--- config.mk ---
export PLATFORM = ihp-sg13g2
export DESIGN_NAME = fir_channel_arbiter_flat
export DESIGN_NICKNAME = d
export VERILOG_FILES = /design/src/rtl/fir_channel_arbiter_if.sv /design/src/rtl/fir_channel_arbiter.sv /design/src/flat_wrapper.sv
export SDC_FILE = /design/constraint.sdc
export NUM_CORES = 1
export LEC_CHECK = 0
export ABC_CLOCK_PERIOD_IN_PS = 1800
export BUFFER_PORTS_ARGS = -buffer_cell sg13g2_buf_2
export CAP_MARGIN = 40
export CELL_PAD_IN_SITES_DETAIL_PLACEMENT = 1
export CELL_PAD_IN_SITES_GLOBAL_PLACEMENT = 1
export CORE_MARGIN = 35
export CORE_UTILIZATION = 41
export DETAILED_ROUTE_END_ITERATION = 6
export PLACE_DENSITY_LB_ADDON = 0.3
export RECOVER_POWER = 50
export SLEW_MARGIN = 0
export SYNTH_ARGS = -nofsm -noshare
export SYNTH_HDL_FRONTEND = slang
export SYNTH_SLANG_ARGS = --single-unit
export TNS_END_PERCENT = 20
--- constraint.sdc ---
create_clock -name clk -period 1.8 [get_ports clk]
set_clock_uncertainty 0.15 [all_clocks]
set_input_delay 0.36 -clock clk [delete_from_list [all_inputs] [get_ports clk]]
set_output_delay 0.36 -clock clk [all_outputs]
set_load 0.01 [all_outputs]
--- src/rtl/fir_channel_arbiter_if.sv ---
// Producer/filter-side bundle of the two-channel FIR arbiter.
// The arbiter uses the slave view; the producers and filter use the master view.
interface fir_channel_arbiter_if;
  logic [1:0]  req_valid;
  logic [15:0] req_sample0;
  logic [15:0] req_sample1;
  logic [1:0]  req_ack;
  logic        coeff_busy;
  logic        modwait;
  logic [15:0] fir_out;
  logic        err;
  logic [15:0] sample_data;
  logic        data_ready;
  logic [1:0]  rsp_valid;
  logic [15:0] rsp_data;
  logic        rsp_err;
  logic        active_ch;

  modport slave (
    input  req_valid, req_sample0, req_sample1, coeff_busy, modwait, fir_out, err,
    output req_ack, sample_data, data_ready, rsp_valid, rsp_data, rsp_err, active_ch
  );

  modport master (
    output req_valid, req_sample0, req_sample1, coeff_busy, modwait, fir_out, err,
    input  req_ack, sample_data, data_ready, rsp_valid, rsp_data, rsp_err, active_ch
  );
endinterface

--- src/rtl/fir_channel_arbiter.sv ---
// Round-robin arbiter that time-shares one FIR datapath between two sample
// producers and routes each result and its error flag back to its channel.
module fir_channel_arbiter #(
  parameter int unsigned TIMEOUT = 8
) (
  input  logic                  clk,
  input  logic                  n_rst,
  fir_channel_arbiter_if.slave  bus
);

  localparam int unsigned DW = 16;
  localparam int unsigned CW = $clog2(TIMEOUT) + 1;

  typedef enum logic [1:0] {IDLE, ISSUE, BUSY, DONE} state_t;

  state_t          state, state_nxt;
  logic            last_grant, last_grant_nxt;
  logic            err_latch, err_latch_nxt;
  logic [CW-1:0]   cnt, cnt_nxt;
  logic [DW-1:0]   sample_q, sample_nxt;
  logic            data_ready_q, data_ready_nxt;
  logic [1:0]      req_ack_q, req_ack_nxt;
  logic [1:0]      rsp_valid_q, rsp_valid_nxt;
  logic [DW-1:0]   rsp_data_q, rsp_data_nxt;
  logic            rsp_err_q, rsp_err_nxt;
  logic            active_q, active_nxt;
  logic            grant_ch_c;
  logic [1:0]      active_onehot_c;

  // Tie goes to the channel that did not win last time.
  assign grant_ch_c      = (bus.req_valid == 2'b11) ? ~last_grant : bus.req_valid[1];
  assign active_onehot_c = active_q ? 2'b10 : 2'b01;

  // Next-state and next-output logic.
  always_comb begin
    state_nxt      = state;
    last_grant_nxt = last_grant;
    err_latch_nxt  = err_latch;
    cnt_nxt        = cnt;
    sample_nxt     = sample_q;
    data_ready_nxt = data_ready_q;
    req_ack_nxt    = 2'b00;
    rsp_valid_nxt  = 2'b00;
    rsp_data_nxt   = rsp_data_q;
    rsp_err_nxt    = rsp_err_q;
    active_nxt     = active_q;

    case (state)
      IDLE: begin
        if ((|bus.req_valid) && !bus.coeff_busy && !bus.modwait) begin
          state_nxt      = ISSUE;
          active_nxt     = grant_ch_c;
          last_grant_nxt = grant_ch_c;
          sample_nxt     = grant_ch_c ? bus.req_sample1 : bus.req_sample0;
          req_ack_nxt    = grant_ch_c ? 2'b10 : 2'b01;
          data_ready_nxt = 1'b1;
          cnt_nxt        = '0;
        end
      end
      ISSUE: begin
        if (bus.modwait) begin
          state_nxt      = BUSY;
          data_ready_nxt = 1'b0;
        end else if (cnt == CW'(TIMEOUT - 1)) begin
          // Filter never accepted the sample: return an error with no data.
          state_nxt      = DONE;
          data_ready_nxt = 1'b0;
          rsp_valid_nxt  = active_onehot_c;
          rsp_data_nxt   = '0;
          rsp_err_nxt    = 1'b1;
        end else if (cnt != '1) begin
          cnt_nxt = cnt + CW'(1);
        end
      end
      BUSY: begin
        err_latch_nxt = err_latch | bus.err;
        if (!bus.modwait) begin
          state_nxt     = DONE;
          rsp_valid_nxt = active_onehot_c;
          rsp_data_nxt  = bus.fir_out;
          rsp_err_nxt   = err_latch | bus.err;
        end
      end
      DONE: begin
        state_nxt     = IDLE;
        err_latch_nxt = 1'b0;
      end
      default: state_nxt = IDLE;
    endcase
  end

  // State and registered outputs.
  always_ff @(posedge clk or negedge n_rst) begin
    if (!n_rst) begin
      state        <= IDLE;
      last_grant   <= 1'b1;
      err_latch    <= 1'b0;
      cnt          <= '0;
      sample_q     <= '0;
      data_ready_q <= 1'b0;
      req_ack_q    <= 2'b00;
      rsp_valid_q  <= 2'b00;
      rsp_data_q   <= '0;
      rsp_err_q    <= 1'b0;
      active_q     <= 1'b0;
    end else begin
      state        <= state_nxt;
      last_grant   <= last_grant_nxt;
      err_latch    <= err_latch_nxt;
      cnt          <= cnt_nxt;
      sample_q     <= sample_nxt;
      data_ready_q <= data_ready_nxt;
      req_ack_q    <= req_ack_nxt;
      rsp_valid_q  <= rsp_valid_nxt;
      rsp_data_q   <= rsp_data_nxt;
      rsp_err_q    <= rsp_err_nxt;
      active_q     <= active_nxt;
    end
  end

  assign bus.sample_data = sample_q;
  assign bus.data_ready  = data_ready_q;
  assign bus.req_ack     = req_ack_q;
  assign bus.rsp_valid   = rsp_valid_q;
  assign bus.rsp_data    = rsp_data_q;
  assign bus.rsp_err     = rsp_err_q;
  assign bus.active_ch   = active_q;

endmodule

--- src/flat_wrapper.sv ---
// flat-port wrapper written by rule: the top's interface ports become plain ports
module fir_channel_arbiter_flat 
#(
  parameter int unsigned TIMEOUT = 8
)
  (clk, n_rst, bus_req_valid, bus_req_sample0, bus_req_sample1, bus_coeff_busy, bus_modwait, bus_fir_out, bus_err, bus_req_ack, bus_sample_data, bus_data_ready, bus_rsp_valid, bus_rsp_data, bus_rsp_err, bus_active_ch);
  fir_channel_arbiter_if bus_i ();
  input  logic clk;
  input  logic n_rst;
  input wire logic [$bits(bus_i.req_valid)-1:0] bus_req_valid;
  input wire logic [$bits(bus_i.req_sample0)-1:0] bus_req_sample0;
  input wire logic [$bits(bus_i.req_sample1)-1:0] bus_req_sample1;
  input wire logic [$bits(bus_i.coeff_busy)-1:0] bus_coeff_busy;
  input wire logic [$bits(bus_i.modwait)-1:0] bus_modwait;
  input wire logic [$bits(bus_i.fir_out)-1:0] bus_fir_out;
  input wire logic [$bits(bus_i.err)-1:0] bus_err;
  output wire logic [$bits(bus_i.req_ack)-1:0] bus_req_ack;
  output wire logic [$bits(bus_i.sample_data)-1:0] bus_sample_data;
  output wire logic [$bits(bus_i.data_ready)-1:0] bus_data_ready;
  output wire logic [$bits(bus_i.rsp_valid)-1:0] bus_rsp_valid;
  output wire logic [$bits(bus_i.rsp_data)-1:0] bus_rsp_data;
  output wire logic [$bits(bus_i.rsp_err)-1:0] bus_rsp_err;
  output wire logic [$bits(bus_i.active_ch)-1:0] bus_active_ch;
  assign bus_i.req_valid = bus_req_valid;
  assign bus_i.req_sample0 = bus_req_sample0;
  assign bus_i.req_sample1 = bus_req_sample1;
  assign bus_i.coeff_busy = bus_coeff_busy;
  assign bus_i.modwait = bus_modwait;
  assign bus_i.fir_out = bus_fir_out;
  assign bus_i.err = bus_err;
  assign bus_req_ack = bus_i.req_ack;
  assign bus_sample_data = bus_i.sample_data;
  assign bus_data_ready = bus_i.data_ready;
  assign bus_rsp_valid = bus_i.rsp_valid;
  assign bus_rsp_data = bus_i.rsp_data;
  assign bus_rsp_err = bus_i.rsp_err;
  assign bus_active_ch = bus_i.active_ch;
  fir_channel_arbiter #(.TIMEOUT(TIMEOUT)) u_core (.clk(clk), .n_rst(n_rst), .bus(bus_i));
endmodule
==> results of run 1 <==
registers in the layout (all words and copies together) (netlist names):
name,count
u_core.bus.active_ch,1
u_core.bus.data_ready,1
u_core.bus.req_ack,2
u_core.bus.rsp_data,16
u_core.bus.rsp_err,1
u_core.bus.rsp_valid,2
u_core.bus.sample_data,16
u_core.cnt,4
u_core.err_latch,1
u_core.last_grant,1
u_core.state,2
how the worst min path moves through the flow:
stage,to,slack (ps)
floorplan,u_core.cnt[3]$_DFFE_PN0P_,100
global placement,u_core.cnt[3]$_DFFE_PN0P_,120
detailed placement,u_core.cnt[3]$_DFFE_PN0P_,120
CTS,u_core.cnt[3]$_DFFE_PN0P_,140
global route,u_core.cnt[3]$_DFFE_PN0P_,140
finish,u_core.cnt[3]$_DFFE_PN0P_,130
stage by stage:
| step | utilization [%] | cell area, um2 | setup WS (ps) | std cells | total power (uW) |
|---|---|---|---|---|---|
| 5_1_grt | 53.76 | 4975 | 350.0 | 334 | 3612 |
| 6_report | 53.76 | 4975 | 437.6 | 334 | 3411 |
| 3_5_place_dp | 52.71 | 4877 | 203.9 | 324 | 3106 |
| 2_1_floorplan | - | 3954 | 447.0 | 217 | 2604 |
| 4_1_cts | 54.18 | 5013 | 431.1 | 334 | 3509 |
| 3_3_place_gp | 52.71 | 4877 | 249.2 | 324 | 3075 |
worst max-delay path, cell delays in order (launching register included):
cell and delay [ps]:
dfrbpq_1 240, nor4_2 230, buf_1 170, buf_1 150, buf_1 200, a22oi_1 90
area by class of cell:
cell class	instances	share of cell area, %
timing repair buffer	118	20.24
clock buffer	9	2.626
inverter	38	4.158
clock inverter	1	0.1094
multi-input combinational	121	26.59
sequential	47	46.28
logic make-up (layout without fill, tap and decap cells):
| logic type | after synthesis | after routing | share of synthesized area [%] |
|---|---|---|---|
| multiplexers | 16 | 16 | 7.344 |
| AO/OA/AOI/OAI | 47 | 47 | 13.29 |
| buffers and inverters | 49 | 166 | 8.308 |
| flip-flops | 47 | 47 | 58.25 |
| AND/OR/NAND/NOR | 58 | 58 | 12.81 |
synth_stat cells:
master	instances
a21o_1	19
a21oi_1	5
a22oi_1	17
and2_1	19
buf_1	3
buf_2	3
buf_4	5
dfrbpq_1	47
inv_1	38
mux2_1	16
nand2_1	3
nand2b_1	3
nand3_1	4
nand3b_1	1
nor2_1	21
nor2_2	2
nor2b_1	2
nor3_1	1
nor4_2	1
o21ai_1	6
or3_1	1
power by group through the flow:
| stage | Sequential (uW) | Combinational, uW | Clock (uW) |
|---|---|---|---|
| floorplan | 2200 | 405 | 0 |
| global placement | 2150 | 926 | 0 |
| detailed placement | 2150 | 951 | 0 |
| CTS | 2140 | 952 | 417 |
| global route | 2170 | 995 | 451 |
| finish | 2130 | 879 | 402 |
layer usage:
| metal | vias to the layer above | part of all wire (%) | GRT usage, % |
|---|---|---|---|
| Metal5 | - | 0 | 0 |
| Metal1 | 977 | - | - |
| Metal3 | 10 | 41 | 6.992 |
| Metal4 | 0 | 1.1 | 0 |
| Metal2 | 789 | 58 | 12.60 |
==> key figures, run 1 <==
Timing
  – Min cycle time layout: between 1000 and 1500 ps
  – Period utilization: 75.69%
  – Hold Slack: roughly 130 ps
  – Total negative slack: 0 ps
  – Fmax: 0.7340 GHz
  – Max-fanout violation count: 0
  – Tightest Pin Transition: 272.1 ps
  – Final Hold Vio Count: 0
  – Max Slew Vio Count: 0
  – Slew HR: 89.15%
  – Setup-failing EPs final: 0
  – RSZ-0062 raised after global routing: no

CTS
  – H-tree levels: 3
  – CTS tree: built
  – Worst-Skew Late Latency: ~220 ps
  – Number of CTS-inserted buffers: 9
  – Clock sink count: 47
  – Max Buffers Root-to-Sink: 2
  – # resized after CTS: 0
  – Postcts setup bufs: 0
  – CTS Hold Bufs: 0
  – Root buffer cell: buf_4
  – Clock-pin slew on the worst setup and hold paths: 40 ps

Critical path
  – Crit path required time: about 1700 ps
  – Setup slack, reg-to-reg: about 440 ps
  – R2R Path Start: u_core.state[0]$_DFFE_PN0P_
  – Critical path destination: u_core.bus.sample_data[9]$_DFFE_PN0P_
  – CP Launch Point: u_core.state[0]$_DFFE_PN0P_
  – WP data arrival: 1300 ps
  – Worst setup EP type: register
  – R2r worst-path depth: 5
  – Critical path peak fanout: 8
  – Worst setup path class: reg -> reg
  – Crit start category: register
  – Reg2reg end: u_core.bus.sample_data[9]$_DFFE_PN0P_

Layout
  – Area delta synth->final: 25.84%
  – Share of cells above drive strength 1: 26.05%
  – Commonest non-fill, non-tap cell in the layout: buf_2
  – Storage element area: around 2300 um2
  – Multi-input gate area: 1323 um2
  – Most frequent cells in the layout: 74 x buf_2, 47 x dfrbpq_1, 43 x buf_1
  – Fill cell count: 628
  – Antenna cells: 0
  – Nets: 390

Pwr
  – LEAKAGE: roughly 0.26 uW
  – PwrDens: between 600 and 700 nW/um2
  – Net Sw Frac: 23.55%
  – Sw power: roughly 800 uW
  – Clock Power Share: a little under an eighth
  – Maximum vdd drop: around 7400 uV
  – Seq pwr share: about 62%
  – Comb pwr share: about 26%
  – Int Pwr: ~2600 uW

Routing
  – Drt first-iter violations: 62
  – Final wirelength: a little under 10,000 um
  – Avg WL per Cell: about 30 um
  – Routed Antenna Nets: 0
  – Pre-antenna DRT Iters: 4
  – Routed via count: between 1,500 and 2,000
  – DRC Markers: 0
  – Metal4 WL: 107 um
  – DR WL Metal3: roughly 4000 um
  – Via/cell ratio: ~5.3
  – Wl on Metal2: 5767 um

Die
  – DIE HEIGHT: around 170 um
  – Tap cells: 0
  – Chip Width: 168.2 um
  – Die area: 28,290 um2
  – Core ar.: slightly above 9000 um2
  – Num rows: 25
  – Initial Util: 42.73%
  – Total I/O pin count: 94

Logic synthesis
  – Syn Nets: roughly 270
  – Post-synthesis cell count: about 220
  – Mapped Avg Cell Area: ~18 um2
  – Synth area leaders: dfrbpq_1 58%, mux2_1 7.3%, a21o_1 6.1%
  – Cell taking the most area after synthesis: dfrbpq_1
  – Seq/Total Area, Yosys: around three fifths
  – FF+latch count, synth: 47
  – Synth cell types: 21
  – Post-synth top area share: between 50% and 60%
  – Post-Syn Area: 3954 um2
  – Number of warnings issued by yosys: 1

GRT
  – First-pass GRT wire length: 14,540 um
  – Antenna violations before repair: 0
  – Global route overflow: 0
  – GRT Total Usage: under 10%
  – Largest net degree at the start of global routing: 9
  – Vias in the first global route: approximately 2,000

Hold path
  – Hold Path Depth: 1
  – HP Start: u_core.cnt[3]$_DFFE_PN0P_
  – Hold crit path type: reg -> reg

Outcome
  – Status: finished, final reports clean

Placed design
  – DP Wirelength: ~8500 um
  – RePlAce Congestion: just over 0.5
  – Buffers on Ports: just over 90

Run
  – Max-cap violation count: 0
(Power assumes the default switching activity.)
==> run 2: changes to the inputs <==
ABC_CLOCK_PERIOD_IN_PS = 1400   (was 1800)
CORE_UTILIZATION = 38   (was 41)
clock period = 1.4 ns   (was 1.8 ns; I/O delays follow)
==> key figures, run 2 (synthesis gave the netlist of run 1 again) <==
Timing
  – Total negative slack: 0 ps (unchanged)
  – Slew HR: 90.78% (was 89.15%)
  – Tightest Pin Transition: 231.1 ps (was 272.1 ps)
  – Setup-failing EPs final: 0 (unchanged)
  – Final Hold Vio Count: 0 (unchanged)
  – Min cycle time layout: 1250 ps (was 1362 ps)
  – Max Slew Vio Count: 0 (unchanged)
  – Fmax: 0.8002 GHz (was 0.7340 GHz)
  – Max-fanout violation count: 0 (unchanged)
  – Period utilization: 89.26% (was 75.69%)
  – RSZ-0062 raised after global routing: no (unchanged)
  – PnR worst setup slack: 150.4 ps (was 437.6 ps)

Hold path
  – HP Start: bus_err (was u_core.cnt[3]$_DFFE_PN0P_)
  – Hold crit path type: in -> reg (was reg -> reg)

Layout
  – Post-layout util: 50.38% (was 53.76%)
  – Storage element area: 2302 um2 (unchanged)
  – Area delta synth->final: 27.44% (was 25.84%)
  – Commonest non-fill, non-tap cell in the layout: buf_2 (unchanged)
  – Most frequent cells in the layout: 76 x buf_2, 47 x dfrbpq_1, 44 x buf_1 (was 74 x buf_2, 47 x dfrbpq_1, 43 x buf_1)
  – Antenna cells: 0 (unchanged)
  – Design area: 5039 um2 (was 4975 um2)
  – Multi-input gate area: 1323 um2 (unchanged)
  – Fill cell count: 692 (was 628)
  – Nets: 395 (was 390)
  – Share of cells above drive strength 1: 26.84% (was 26.05%)

CTS
  – Clock-pin slew on the worst setup and hold paths: 40 ps (about the same)
  – CTS Hold Bufs: 0 (unchanged)
  – CTS tree: built (unchanged)
  – Max Buffers Root-to-Sink: 2 (unchanged)
  – Root buffer cell: buf_4 (unchanged)
  – H-tree levels: 3 (unchanged)
  – Postcts setup bufs: 0 (unchanged)
  – Number of CTS-inserted buffers: 9 (unchanged)
  – # resized after CTS: 0 (unchanged)
  – Clock sink count: 47 (unchanged)
  – Worst-Skew Late Latency: 230 ps (was 220 ps)

Pwr
  – Comb pwr share: 26.5% (was 25.8%)
  – LEAKAGE: 0.3064 uW (was 0.2649 uW)
  – Seq pwr share: 61.9% (was 62.4%)
  – Maximum vdd drop: 6884 uV (was 7449 uV)
  – PwrDens: 879.0 nW/um2 (was 685.6 nW/um2)
  – Sw power: 1051 uW (was 803.3 uW)
  – Net Sw Frac: 23.72% (was 23.55%)
  – Int Pwr: 3378 uW (was 2607 uW)
  – Clock Power Share: 11.6% (was 11.8%)

GRT
  – Vias in the first global route: 1,996 (was 2,003)
  – Busiest grt layer: Metal2 (unchanged)
  – First-pass GRT wire length: 15,060 um (was 14,540 um)
  – Antenna violations before repair: 0 (unchanged)
  – Grt Metal3 use: 6.507% (was 6.992%)
  – Metal4 Use GR: 0% (unchanged)
  – Largest net degree at the start of global routing: 9 (unchanged)
  – Global route overflow: 0 (unchanged)
  – Routing usage on Metal2: 13.31% (was 12.60%)
  – GRT Total Usage: 4.767% (was 4.749%)

Critical path
  – Setup slack, reg-to-reg: 150 ps (was 440 ps)
  – Crit start category: register (unchanged)
  – Most frequent CP cell: a21o_1 (was buf_1)
  – Worst setup EP type: register (unchanged)
  – R2R Path Start: u_core.state[0]$_DFFE_PN0P_ (unchanged)
  – CP max stage cell: dfrbpq_1 (unchanged)
  – Worst setup path class: reg -> reg (unchanged)
  – Crit path required time: 1360 ps (was 1740 ps)
  – Slowest Stage Delay on Critical Path: 260 ps (was 240 ps)
  – CP Launch Point: u_core.state[0]$_DFFE_PN0P_ (unchanged)
  – Critical path peak fanout: 8 (unchanged)
  – Worst path cell trace: nand2b_1 > nand3b_1 > a21o_1 > buf_1 > a21o_1 (was nor4_2 > buf_1 > buf_1 > buf_1 > a22oi_1)
  – WP data arrival: 1210 ps (was 1300 ps)

Placed design
  – RePlAce Congestion: 0.5136 (was 0.5175)
  – Post-Place Cell Area: 4946 um2 (was 4877 um2)
  – DP Wirelength: 8763 um (was 8456 um)
  – Setup slack at placement: 67.04 ps (was 203.9 ps)
  – Buffers on Ports: 93 (unchanged)

Routing
  – Final wirelength: 10,290 um (was 9896 um)
  – Pre-antenna DRT Iters: 4 (unchanged)
  – Drt first-iter violations: 48 (was 62)
  – Routed via count: 1,742 (was 1,776)
  – Via/cell ratio: 5.139 (was 5.317)
  – Routed Antenna Nets: 0 (unchanged)
  – DRC Markers: 0 (unchanged)
  – Avg WL per Cell: 30.37 um (was 29.63 um)

Die
  – Die area: 29,580 um2 (was 28,290 um2)
  – DIE HEIGHT: 172 um (was 168.2 um)
  – Total I/O pin count: 94 (unchanged)
  – Core ar.: 10,000 um2 (was 9253 um2)
  – Initial Util: 39.53% (was 42.73%)
  – Chip Width: 172 um (was 168.2 um)
  – Num rows: 26 (was 25)
  – Tap cells: 0 (unchanged)

Outcome
  – Status: finished, final reports clean (unchanged)

Run
  – Max-cap violation count: 0 (unchanged)
-- run 2: cell count changes in the layout (fill, tap and decap cells not counted), sizes merged --
| cell | previous run | this run |
|---|---|---|
| buf | 127 | 132 |
-- run 2: area by class of cell --
type                            count  share of cell area, %
Sequential cell                    47                  45.70
Multi-Input combinational cell    121                  26.25
Timing Repair Buffer              123                  21.25
Inverter                           38                  4.105
Clock buffer                        9                  2.593
Clock inverter                      1                 0.1080
-- run 2: power groups by stage --
stage                     sequential (uW)  combinational, uW  clock (uW)
after CTS                            2750               1260         535
after detailed placement             2770               1260           0
after global placement               2760               1230           0
after floorplan                      2830                521           0
after global routing                 2790               1320         583
final                                2740               1170         515
-- run 2: routing by layer --
metal,wire (um),part of all wire (%),up-vias
Metal1,-,-,985
Metal2,6474,63,755
Metal3,3816,37,2
Metal4,3,0.029,0
Metal5,0,0,-
-- run 2: path summary, 6_finish.rpt --
check,cells after the start,endpoint
max in group asynchronous,3,u_core.cnt[0]$_DFFE_PN0P_
hold reg to reg,1,u_core.cnt[3]$_DFFE_PN0P_
setup reg to reg,5,u_core.bus.rsp_data[7]$_DFFE_PN0P_
min in group asynchronous,1,u_core.bus.rsp_data[13]$_DFFE_PN0P_
hold / removal,3,u_core.err_latch$_DFFE_PN0P_
setup / recovery,5,u_core.bus.rsp_data[7]$_DFFE_PN0P_
-- run 2: through the flow --
stage | hold WS, ps | instances | total power, uW
floorplan | 104.5 | 217 | 3348
global placement | 117.2 | 329 | 3986
detailed placement | 120.2 | 329 | 4035
CTS | 109.6 | 339 | 4552
global route | 97.21 | 339 | 4699
finish | 114.2 | 339 | 4429
-- run 2: worst max-delay path: cells and delay by family (launching register included) --
kind,cells,cell delay [ps]
flip-flops,1,260
buffers and inverters,1,160
AO/OA/AOI/OAI,2,350
AND/OR/NAND/NOR,2,210
==> run 3: changes to the inputs <==
CELL_PAD_IN_SITES_DETAIL_PLACEMENT = 2   (was 1)
CELL_PAD_IN_SITES_GLOBAL_PLACEMENT = 2   (was 1)
CORE_UTILIZATION = 31   (was 38)
==> key figures, run 3 (synthesis gave the netlist of run 1 again) <==
Die
  – Tap cells: 0 (unchanged)
  – Num rows: 29 (was 26)
  – Total I/O pin count: 94 (unchanged)
  – Core ar.: 12,370 um2 (was 10,000 um2)
  – Initial Util: 31.97% (was 39.53%)
  – DIE HEIGHT: 182.9 um (was 172 um)
  – Die area: 33,460 um2 (was 29,580 um2)
  – Chip Width: 182.9 um (was 172 um)

Critical path
  – R2R Path Start: u_core.cnt[1]$_DFFE_PN0P_ (was u_core.state[0]$_DFFE_PN0P_)
  – CP max stage cell: dfrbpq_1 (unchanged)
  – WP data arrival: 1190 ps (was 1210 ps)
  – CP Launch Point: u_core.cnt[1]$_DFFE_PN0P_ (was u_core.state[0]$_DFFE_PN0P_)
  – Worst setup EP type: register (unchanged)
  – Crit path required time: 1350 ps (was 1360 ps)
  – Critical path peak fanout: 8 (unchanged)
  – Worst setup path class: reg -> reg (unchanged)
  – Crit start category: register (unchanged)
  – Slowest Stage Delay on Critical Path: 230 ps (was 260 ps)
  – Worst path cell trace: and2_1 > nand3b_1 > a21o_1 > buf_8 > buf_1 > nor2_1 (was nand2b_1 > nand3b_1 > a21o_1 > buf_1 > a21o_1)

Pwr
  – Pwr Total: 4448 uW (was 4429 uW)
  – LEAKAGE: 0.4695 uW (was 0.3064 uW)
  – PwrDens: 878.4 nW/um2 (was 879.0 nW/um2)
  – Maximum vdd drop: 9992 uV (was 6884 uV)

CTS
  – Max Buffers Root-to-Sink: 2 (unchanged)
  – Postcts setup bufs: 0 (unchanged)
  – H-tree levels: 3 (unchanged)
  – CTS tree: built (unchanged)
  – # resized after CTS: 0 (unchanged)
  – Root buffer cell: buf_4 (unchanged)
  – Clock-pin slew on the worst setup and hold paths: 50 ps (was 40 ps)
  – CTS Hold Bufs: 0 (unchanged)
  – Worst-Skew Late Latency: 230 ps (about the same)
  – Number of CTS-inserted buffers: 9 (unchanged)
  – Clock sink count: 47 (unchanged)

Routing
  – Drt first-iter violations: 53 (was 48)
  – DRC Markers: 0 (unchanged)
  – Wl on Metal2: 6204 um (was 6474 um)
  – Routed Antenna Nets: 0 (unchanged)
  – Avg WL per Cell: 32.00 um (was 30.37 um)
  – Via/cell ratio: 5.328 (was 5.139)
  – Final wirelength: 10,820 um (was 10,290 um)
  – Pre-antenna DRT Iters: 2 (was 4)
  – Metal4 WL: 3 um (unchanged)
  – Routed via count: 1,801 (was 1,742)
  – DR WL Metal3: 4608 um (was 3816 um)
  – Top layer used by detailed routing: Metal4 (unchanged)

Timing
  – Final Hold Vio Count: 0 (unchanged)
  – RSZ-0062 raised after global routing: no (unchanged)
  – Total negative slack: 0 ps (unchanged)
  – Setup-failing EPs final: 0 (unchanged)
  – PnR worst setup slack: 162.0 ps (was 150.4 ps)
  – Hold Slack: 101.3 ps (was 114.2 ps)
  – Tightest Pin Transition: 221.7 ps (was 231.1 ps)
  – Period utilization: 88.43% (was 89.26%)
  – Fmax: 0.8078 GHz (was 0.8002 GHz)
  – Max Slew Vio Count: 0 (unchanged)
  – Slew HR: 91.16% (was 90.78%)
  – Max-fanout violation count: 0 (unchanged)
  – Min cycle time layout: 1238 ps (was 1250 ps)

GRT
  – Largest net degree at the start of global routing: 9 (unchanged)
  – Antenna violations before repair: 0 (unchanged)
  – GRT Total Usage: 4.376% (was 4.767%)
  – Global route overflow: 0 (unchanged)
  – First-pass GRT wire length: 15,940 um (was 15,060 um)
  – Vias in the first global route: 2,096 (was 1,996)

Layout
  – Antenna cells: 0 (unchanged)
  – Area delta synth->final: 28.09% (was 27.44%)
  – Commonest non-fill, non-tap cell in the layout: buf_2 (unchanged)
  – Nets: 394 (was 395)
  – Design area: 5064 um2 (was 5039 um2)
  – Most frequent cells in the layout: 76 x buf_2, 47 x dfrbpq_1, 41 x buf_1 (was 76 x buf_2, 47 x dfrbpq_1, 44 x buf_1)
  – Share of cells above drive strength 1: 27.51% (was 26.84%)

Placed design
  – DP Wirelength: 9377 um (was 8763 um)
  – Post-Place Cell Area: 4973 um2 (was 4946 um2)
  – Setup slack at placement: 36.38 ps (was 67.04 ps)
  – RePlAce Congestion: 0.5321 (was 0.5136)
  – Buffers on Ports: 93 (unchanged)

Hold path
  – HP Start: bus_err (unchanged)
  – Hold crit path type: in -> reg (unchanged)

Run
  – Max-cap violation count: 0 (unchanged)

Outcome
  – Status: finished, final reports clean (unchanged)
-- run 3: critical path: cells and delay by family, from the launching register on --
family                 cells  cell delay [ps]
AOI/OAI and AO/OA          1              230
buffers and inverters      2              200
DFF                        1              230
and+or+nand+nor            3              300
-- run 3: cell type report --
type | instances | area (um2)
inverter | 38 | 206.8
fill | 852 | 7301
sequential | 47 | 2302
clock buffer | 9 | 130.6
clock inverter | 1 | 5.443
multi-input combinational | 121 | 1323
timing repair buffer | 122 | 1096
-- run 3: worst paths after layout --
kind,to,slack [ps],depth (start not counted)
worst max-delay path,u_core.bus.rsp_valid[0]$_DFF_PN0_,160,6
worst min-delay path,u_core.err_latch$_DFFE_PN0P_,100,3
worst max register to register,u_core.bus.rsp_valid[0]$_DFF_PN0_,160,6
worst min register to register,u_core.cnt[3]$_DFFE_PN0P_,130,1
max in group asynchronous,u_core.bus.rsp_valid[1]$_DFF_PN0_,340,3
min in group asynchronous,u_core.bus.sample_data[5]$_DFFE_PN0P_,230,1
-- run 3: metal layers --
metal	GRT usage, %	up-vias
Metal1	-	984
Metal2	11.25	815
Metal3	6.724	2
Metal4	0	0
Metal5	0	-
-- run 3: power by group --
group / switching (uW) / internal (uW)
Combinational: 576 / 606
Sequential: 199 / 2550
Clock: 280 / 238
Total: 1050 / 3390
-- run 3: through the flow --
stage                     instances  util (%)
after global placement          328     40.22
after detailed placement        328     40.22
after global routing            338     40.95
after CTS                       338     41.32
after floorplan                 217         -
final                           338     40.95
